<file path="src/rtl/spi_target_shift_reg.sv">
// spi_target_shift_reg: SPI mode-0 target with oversampled pins, parallel rx word and buffered tx word
module spi_target_shift_reg #(
  parameter int WIDTH = 8,
  parameter logic [WIDTH-1:0] FILL = {WIDTH{1'b1}}
) (
  input  logic             clk_in,
  input  logic             reset_n,
  input  logic             sclk_in,
  input  logic             cs_n_in,
  input  logic             mosi_in,
  output logic             miso_out,
  output logic             miso_oe,
  output logic [WIDTH-1:0] rx_data,
  output logic             rx_valid,
  input  logic [WIDTH-1:0] tx_data,
  input  logic             tx_load,
  output logic             tx_ready,
  output logic             tx_underrun
);
  localparam int CW = (WIDTH > 2) ? $clog2(WIDTH) : 1;
  localparam logic [CW-1:0] LAST = CW'(WIDTH - 1);
  typedef enum logic [1:0] {IDLE, LOAD, SHIFT} state_t;
  state_t state, state_nxt;
  logic [2:0] sclk_q, cs_q;
  logic [1:0] mosi_q;
  logic [CW-1:0] bit_cnt;
  logic [WIDTH-2:0] rx_shift;
  logic [WIDTH-1:0] tx_shift, tx_buf, rx_word;
  logic tx_pending, reload_pend;
  logic sclk_rise, sclk_fall, cs_rise, cs_fall, mosi_s, sel;
  logic xfer, shl, rx_take, abort, word_done;
  // [0],[1] are the two sync stages, [2] is the edge-detect history
  always_ff @(posedge clk_in or negedge reset_n)
    if (!reset_n) begin
      sclk_q <= 3'b000;
      cs_q   <= 3'b111;
      mosi_q <= 2'b00;
    end else begin
      sclk_q <= {sclk_q[1:0], sclk_in};
      cs_q   <= {cs_q[1:0], cs_n_in};
      mosi_q <= {mosi_q[0], mosi_in};
    end
  assign sclk_rise = sclk_q[1] & ~sclk_q[2];
  assign sclk_fall = ~sclk_q[1] & sclk_q[2];
  assign cs_rise   = cs_q[1] & ~cs_q[2];
  assign cs_fall   = ~cs_q[1] & cs_q[2];
  assign mosi_s    = mosi_q[1];
  assign sel       = ~cs_q[1];
  assign miso_oe   = sel;
  assign miso_out  = sel & tx_shift[WIDTH-1];
  assign tx_ready  = ~tx_pending;
  assign rx_word   = {rx_shift, mosi_s};
  assign word_done = rx_take && bit_cnt == LAST;
  // state register
  always_ff @(posedge clk_in or negedge reset_n)
    if (!reset_n) state <= IDLE;
    else state <= state_nxt;
  // next state and per-cycle actions; a cs_n rise overrides any sclk edge
  always_comb begin
    state_nxt = state;
    xfer      = 1'b0;
    shl       = 1'b0;
    rx_take   = 1'b0;
    abort     = 1'b0;
    if (cs_rise) begin
      state_nxt = IDLE;
      abort     = 1'b1;
    end else begin
      case (state)
        IDLE: begin
          state_nxt = cs_fall ? LOAD : IDLE;
          xfer      = cs_fall;
        end
        LOAD: state_nxt = SHIFT;
        default: begin
          rx_take = sclk_rise;
          xfer    = sclk_fall & reload_pend;
          shl     = sclk_fall & ~reload_pend;
        end
      endcase
    end
  end
  // datapath: shift registers, word counter, tx buffer handshake, strobes
  always_ff @(posedge clk_in or negedge reset_n)
    if (!reset_n) begin
      bit_cnt     <= '0;
      rx_shift    <= '0;
      rx_data     <= '0;
      rx_valid    <= 1'b0;
      tx_shift    <= '0;
      tx_buf      <= '0;
      tx_pending  <= 1'b0;
      tx_underrun <= 1'b0;
      reload_pend <= 1'b0;
    end else begin
      rx_valid    <= word_done;
      tx_underrun <= xfer & ~tx_pending;
      tx_pending  <= tx_pending ? ~xfer : tx_load;
      if (tx_load && !tx_pending) tx_buf <= tx_data;
      if (xfer) tx_shift <= tx_pending ? tx_buf : FILL;
      else if (shl) tx_shift <= tx_shift << 1;
      if (rx_take) rx_shift <= rx_word[WIDTH-2:0];
      if (word_done) rx_data <= rx_word;
      if (abort || state == IDLE) bit_cnt <= '0;
      else if (rx_take) bit_cnt <= word_done ? '0 : bit_cnt + 1'b1;
      reload_pend <= abort ? 1'b0 : word_done ? 1'b1 : xfer ? 1'b0 : reload_pend;
    end
endmodule
</file>
<file path="config.mk">
export PLATFORM = asap7
export DESIGN_NAME = spi_target_shift_reg
export DESIGN_NICKNAME = d
export VERILOG_FILES = /design/src/rtl/spi_target_shift_reg.sv
export SDC_FILE = /design/constraint.sdc
export NUM_CORES = 1
export LEC_CHECK = 0
export ABC_AREA = 1
export BUFFER_PORTS_ARGS = -buffer_cell BUFx2_ASAP7_75t_R
export CAP_MARGIN = 5
export CELL_PAD_IN_SITES_DETAIL_PLACEMENT = 0
export CELL_PAD_IN_SITES_GLOBAL_PLACEMENT = 1
export CORE_UTILIZATION = 33
export CORNER = BC
export DETAILED_ROUTE_END_ITERATION = 7
export PLACE_DENSITY = 0.64
export SYNTH_ARGS = -nofsm -noshare
export SYNTH_HDL_FRONTEND = slang
export SYNTH_SLANG_ARGS = --single-unit
</file>
<file path="constraint.sdc">
# times in ps, capacitances in fF
create_clock -name clk_in -period 375 [get_ports clk_in]
set_input_delay 37.5 -clock clk_in [delete_from_list [all_inputs] [get_ports clk_in]]
set_output_delay 37.5 -clock clk_in [all_outputs]
set_load 10 [all_outputs]
</file>
# After elaboration in Yosys (flattened, before gate mapping)
# Cells that the tools add are included.
# word_totals
reg_bits	48
inputBits	14
out_inout_bits	13
wordCells	61
# op_classes
add_sub_neg	1
n_eq_ne	2
muxes	20
bitwise	15
reduce_logical	10
# op_table
operator	n
8-bit 2-to-1 mux	3
1-bit 2-to-1 mux	11
3-bit 2-to-1 mux	3
1-bit AND	8
1-bit inverter	7
3-bit nonzero test	2
2-bit case mux with 2 select lines	1
2-bit nonzero test	2
3-bit by 1-bit adder with 3-bit output (second input constant)	1
3-bit equality test (second input constant)	1
2-bit by 1-bit equality test with 1-bit output (second input constant)	1
1-bit logical AND	2
2-bit logical NOT	1
2-bit 2-to-1 mux	1
1-bit case mux with 2 select lines	1
2-bit OR reduction	1
1-bit logical NOT	1
1-bit logical OR	1

# Depth between registers and ports, before layout
# Gate-level depths: netlist of run 1.
# logic_depth
word_depth	8
mapped_depth	8
mapped_depth_nobuf	8

# Worst setup path before layout of run 1
# Ideal clock, no wire load.
# synth_path
path_type	register to register
start	reg cs_q[1]
end	reg rx_data[6]
setup_time_ps	14.6
t_arrival_ps	193.5
required_time_ps	360.4
path_slack_ps	166.8
path_stages_with_launch	7
n_path_buf	1
synth_period_minus_slack_ps	208.2
cell_sequence	DFFASRHQNx1 -> INVx4 -> NAND2x2 -> AND3x4 -> NAND2x2 -> BUFx6f -> OA21x2
# synth_between
elab_chain_cells	3
# synth_lines
item	line_no	source
start, declared	24	logic [2:0] sclk_q, cs_q;
start signal, assigned	40	cs_q <= {cs_q[1:0], cs_n_in};
1-bit AND	45	assign cs_rise = cs_q[1] & ~cs_q[2];
1-bit 2-to-1 mux	65	if (cs_rise) begin
1-bit logical AND	53	assign word_done = rx_take && bit_cnt == LAST;
end signal, assigned	103	if (word_done) rx_data <= rx_word;
end, declared	13	output logic [WIDTH-1:0] rx_data,
# Every way passes these cells.
# A chain may end at the register's enable or synchronous reset.

# Worst setup path after layout of run 1
# layout_path
start	reg state[1]
end	reg tx_shift[0]
# layout_between
elab_chain_cells	5
elab_cells_between_ends	9
cone_classes	1 x eq/ne; 5 x mux; 3 x reduce/logical
# layout_lines
item	line_no	source
start, declared	23	state_t state, state_nxt;
start signal, assigned	57	else state <= state_nxt;
2-bit by 1-bit equality test with 1-bit output / 2-bit logical NOT (equally long branches)	69	case (state)
2-bit OR reduction (no line)	-	
1-bit 2-to-1 mux	69	
1-bit 2-to-1 mux	65	
2-bit nonzero test (no line)	-	
end signal, assigned	100	if (xfer) tx_shift <= tx_pending ? tx_buf : FILL;
end signal, assigned	101	else if (shl) tx_shift <= tx_shift << 1;
end, declared	28	logic [WIDTH-1:0] tx_shift, tx_buf, rx_word;
# Parallel ways exist; a longest one is shown, timed or not.

==> results_dict.tcl, run 1 <==
set metrics [dict create \
    cap_viol_max_count 0 \
    cp_max_fo 10 \
    required_ps 403 \
    routed_via_density 5.08 \
    io_buffers 26 \
    ys_warn_count 1 \
    min_period_over_period 0.565 \
    end_kind "flip-flop" \
    fin_nets 313 \
    grt_start_max_net_pins 49 \
    clock_sinks 48 \
    r2r-start "state[1]$_DFFE_PN0P_" \
    hold_viol 0 \
    leakagePower_nw 16.8 \
    tightest_slew_ps 167 \
    synth_cell_types 20 \
    synth_largest_area_cell "DFFASRHQNx1" \
    skew_ps 4.80 \
    route.detailed.drc 0 \
    wire_per_inst_microns 1.30 \
    dieArea_sq_um 143 \
    yosysMostFrequentCell "DFFASRHQNx1" \
    final_antenna_net_count 0 \
    path_class "reg2reg" \
    grt_pass1_vias 1845 \
    maxSlewHeadroom 0.477 \
    synthTopCellsByArea "DFFASRHQNx1, NAND2x1, NOR2x1" \
    cts_made_buffers 5 \
    ir_drop_uv 2540 \
    synthesis.area_sq_um 32.9 \
    cts_htree_levels 2 \
    cp-startpoint "state[1]$_DFFE_PN0P_" \
    path_clk_slew_ps 32 \
    drv_slew 0 \
    crit_arrival_ps 240 \
    synth_seq_cells 48 \
    startpoint_type "flip-flop" \
    route.layer.m2.wl_microns 206 \
    ys.flop_type "DFFASRHQNx1" \
    synth_comb_area_leader "simple AND/OR/NAND/NOR gates" \
    track_usage 0.0448 \
    grt_pass1_wl_microns 851 \
    routed_wl_microns 485 \
    diodes 0 \
    overflow 0 \
    synth_top_cell_area_share 0.554 \
    io_pins 27 \
    status "complete, no violations" \
    synth_compound_area_frac 0.145 \
    die_height_microns 12.0 \
    synth-xor-area-share 0 \
    final_layout_size_suffix_gt1_frac 0.227 \
    clk_path_buf_depth 2 \
    hp-start "sclk_in" \
    synth_fa_ha_area_frac 0 \
    synthCells 218 \
    finalPower_uw 540 \
    synth_simple_gate_area_frac 0.229 \
    yosysSeqAreaShare 0.554 \
    yosys-top-cells-count "DFFASRHQNx1, INVx1, NAND2x1, NOR2x1, AO21x1" \
    final.fill_count 491 \
    core_sq_um 96.6 \
    wl_m4_microns 32 \
    cts_tree "built" \
    dr.pass1.iters 2 \
    std_cell_rows 36 \
    fin_crit_ps 212 \
    drtIter0Drc 36 \
    die_width_microns 12.0 \
    clockRootBuffer "BUFx2" \
    power_density_nw_per_um2 13700 \
    ys_async_sr_fraction 1.00 \
    wl_m3_microns 227 \
    fmaxAchievable_mhz 4720 \
    hold_path.class "in2reg" \
    vias 1890 \
    rsz0062_at_grt "no" \
    routabilityCongestion 0.509 \
    place_hpwl_microns 347 \
    setup_viol 0 \
    area_delta_synth_final_pct 20.3 \
    clk_latency_ps 42 \
    cts_resized 0 \
    syn_avg_cell_area_sq_um 0.151 \
    initial_core_util 0.340 \
    setup_tns_ps 0 \
]
-- registers in the layout, summed over array words and instances (netlist names) --
| register | cells |
|---|---|
| rx_data | 8 |
| tx_buf | 8 |
| tx_shift | 8 |
| rx_shift | 7 |
| bit_cnt | 3 |
| cs_q | 3 |
| sclk_q | 3 |
| mosi_q | 2 |
| state | 2 |
| reload_pend | 1 |
| rx_valid | 1 |
| tx_pending | 1 |
| tx_underrun | 1 |
-- stage by stage --
step	setup slack [ps]	instances	utilization	hold WS [ps]	area, sq um
finish	163	372	0.409	3.60	39.5
global placement	171	359	0.398	32.2	38.5
floorplan	167	265	-	11.7	34.9
CTS	165	370	0.408	1.17	39.4
global route	156	372	0.409	0.364	39.5
detailed placement	169	359	0.398	32.3	38.5
-- routing by layer --
metal / vias up / share of wire / global-route usage
M5: 0 / 0.039 / 0.0202
M4: 16 / 0.066 / 0.0157
M7: - / 0 / 0
M3: 68 / 0.47 / 0.0833
M2: 1033 / 0.42 / 0.102
M6: 0 / 0 / 0
M1: 773 / - / -
-- worst max-delay path, stage by stage, from the launching register on --
cell and delay (ps):
DFFASRHQNx1 63, AND2x2 27, NAND2x1 13, AOI21x1 32
NOR2x2 34, INVx1 12, OAI21x1 10
-- kinds of logic (layout without fill, tap and decap cells) --
| family | Yosys count | after routing |
|---|---|---|
| simple gates | 77 | 77 |
| flops | 48 | 48 |
| compound gates | 47 | 47 |
| buf+inv | 45 | 80 |
| other cells | 1 | 48 |
-- area by class of cell --
class,count,area (sq um),share of cell area
clock buffer,7,0.612,0.0155
clock inverter,1,0.0875,0.00221
inverter,41,1.90,0.0480
multi-input combinational,124,12.3,0.311
sequential,48,18.2,0.460
tap,72,2.10,0.0531
tie,48,2.10,0.0531
timing repair buffer,31,2.26,0.0572
-- worst paths after layout --
path,slack [ps],end,cells past startpoint
worst max-delay path,163,tx_shift[0]$_DFFE_PN0P_,6
worst min-delay path,4,sclk_q[0]$_DFF_PN0_,2
worst max register to register,163,tx_shift[0]$_DFFE_PN0P_,6
worst min register to register,30,cs_q[1]$_DFF_PN1_,1
max in group asynchronous,286,cs_q[2]$_DFF_PN1_,1
min in group asynchronous,19,rx_data[2]$_DFFE_PN0P_,1
-- power by group --
part | total, mW | leakage, nW | internal, mW | switching, mW
clock | 0.0976 | 0.478 | 0.0355 | 0.0622
sequential | 0.258 | 5.26 | 0.219 | 0.0390
combinational | 0.185 | 11.1 | 0.0768 | 0.108
total | 0.540 | 16.8 | 0.331 | 0.209
-- cell usage in the layout (no fill, tap or decap) --
| master | netlist | final |
|---|---|---|
| AOI21x1 | 5 | 5 |
| DFFASRHQNx1 | 48 | 48 |
| NAND2x1 | 29 | 29 |
| OAI21x1 | 13 | 13 |
| INVx1 | 36 | 36 |
| NOR2x2 | 3 | 3 |
| NAND2x2 | 6 | 6 |
| INVx4 | 1 | 2 |
| AND3x1 | 2 | 2 |
| NOR2x1 | 28 | 28 |
| NOR3x1 | 2 | 2 |
| INVx2 | 4 | 4 |
| TIEHIx1 | 1 | 48 |
| BUFx8 | 0 | 1 |
| AO21x1 | 21 | 21 |
| AND2x2 | 6 | 6 |
| OA21x2 | 8 | 8 |
| AND3x4 | 1 | 1 |
| BUFx2 | 1 | 37 |
-- timing repair --
action                                  CTS  global route
setup buffers                             0             0
hold buffers                              3             2
endpoints found under the setup margin    0             0
endpoints found under the hold margin     3             2
Note: power is estimated with default switching activity, not from simulation.
==> inputs of run 2 (changes only) <==
clock period = 210 ps   (was 375 ps; I/O delays follow)
==> results_dict.tcl, run 2 (synthesized netlist as in run 1, its figures left out) <==
set metrics [dict create \
    status "complete, no violations" \
    io_buffers 26 \
    placed_cells 362 \
    route.detailed.drc 0 \
    cp_max_fo 18 \
    power_density_nw_per_um2 24200 \
    rsz0062_at_grt "no" \
    path_clk_slew_ps 33 \
    wl_m3_microns 242 \
    area_delta_synth_final_pct 26.7 \
    setup_viol 0 \
    routabilityCongestion 0.509 \
    multiInputGateArea_sq_um 12.3 \
    tightest_slew_ps 83.6 \
    startpoint_type "flip-flop" \
    mostFrequentLayoutCell "BUFx2" \
    dr.pass1.iters 2 \
    setup_tns_ps 0 \
    die_height_microns 12.0 \
    maxSlewHeadroom 0.739 \
    crit_arrival_ps 225 \
    path_class "reg2reg" \
    clk_path_buf_depth 2 \
    cts_resized 0 \
    cts_tree "built" \
    vias 1995 \
    end_kind "flip-flop" \
    std_cell_rows 36 \
    fin_crit_ps 196 \
    post-cts-setup-buffers 0 \
    initial_core_util 0.340 \
    wire_per_inst_microns 1.29 \
    cts_made_buffers 5 \
    wl_m4_microns 35 \
    clk_latency_ps 42 \
    instances_no_fill 398 \
    clockRootBuffer "BUFx2" \
    grt_pass1_vias 1902 \
    hold_path.class "in2async" \
    cap_viol_max_count 0 \
    drtIter0Drc 34 \
    route.layer.m2.wl_microns 216 \
    required_ps 239 \
    final.fill_count 513 \
    fin_nets 339 \
    dieArea_sq_um 143 \
    cts_htree_levels 2 \
    postCtsHoldBufs 28 \
    fmaxAchievable_mhz 5100 \
    place_hpwl_microns 372 \
    final_cell_mix "BUFx2, DFFASRHQNx1, TIEHIx1" \
    skew_ps 4.83 \
    diodes 0 \
    routed_via_density 5.01 \
    core_sq_um 96.6 \
    fin_area_sq_um 41.6 \
    leakagePower_nw 18.2 \
    grt_start_max_net_pins 24 \
    largestRegisters "rx_data (8), tx_buf (8), tx_shift (8)" \
    grt_pass1_wl_microns 885 \
    clock_sinks 48 \
    overflow 0 \
    track_usage 0.0467 \
    final_antenna_net_count 0 \
    hold_viol 0 \
    ir_drop_uv 5400 \
    die_width_microns 12.0 \
    final_layout_size_suffix_gt1_frac 0.288 \
    routed_wl_microns 512 \
    drv_slew 0 \
    min_period_over_period 0.934 \
    io_pins 27 \
    register_area_sq_um 18.2 \
    placed_cell_area_sq_um 38.7 \
]
-- run 2: critical path: stages, from the launching register on --
cell	delay, ps
DFFASRHQNx1	65
INVx4	13
NAND2x2	13
AND3x4	26
NAND2x2	26
NAND2x1	16
OA21x2	17
-- run 2: stage by stage --
| stage | utilization | setup slack, ps | power, mW | hold WS (ps) |
|---|---|---|---|---|
| 2_1_floorplan | - | 1.83 | 0.758 | -4.79 |
| 3_3_place_gp | 0.401 | 22.9 | 0.802 | 22.0 |
| 5_1_grt | 0.431 | 6.12 | 1.05 | 6.45 |
| 4_1_cts | 0.431 | 15.3 | 1.02 | 8.41 |
| 6_report | 0.431 | 13.9 | 1.01 | 8.12 |
| 3_5_place_dp | 0.401 | 21.7 | 0.802 | 22.2 |
-- run 2: final timing paths --
check | from | to | cells past startpoint | slack (ps)
min reg2reg | cs_q[0]$_DFF_PN1_ | cs_q[1]$_DFF_PN1_ | 1 | 29
max | cs_q[1]$_DFF_PN1_ | rx_data[1]$_DFFE_PN0P_ | 6 | 14
min | reset_n | bit_cnt[1]$_DFFE_PN0P_ | 3 | 8
max in group asynchronous | reset_n | tx_underrun$_DFF_PN0_ | 4 | 148
max reg2reg | cs_q[1]$_DFF_PN1_ | rx_data[1]$_DFFE_PN0P_ | 6 | 14
min in group clk_in | mosi_in | mosi_q[0]$_DFF_PN0_ | 4 | 10
-- run 2: area by class of cell --
| type | count | area share |
|---|---|---|
| clock buffers | 7 | 0.0186 |
| clock inverters | 1 | 0.00245 |
| inverters | 41 | 0.0455 |
| multi-input cells | 124 | 0.295 |
| flip-flops and latches | 48 | 0.437 |
| well taps | 72 | 0.0504 |
| tie cells | 48 | 0.0504 |
| repair buffers | 57 | 0.101 |
-- run 2: where the power goes --
part           leakage [nW]  switching [mW]  internal, mW  total (mW)
Clock                 0.680           0.114        0.0909       0.205
Combinational          12.3           0.197         0.146       0.343
Sequential             5.26          0.0703         0.390       0.460
-- run 2: metal layers --
metal  share of wire  vias to the layer above  track usage
M1                 -                      825            -
M2              0.42                     1086        0.106
M3              0.47                       66       0.0901
M4             0.068                       18       0.0163
M5             0.033                        0       0.0177
M6                 0                        0            0
M7                 0                        -            0
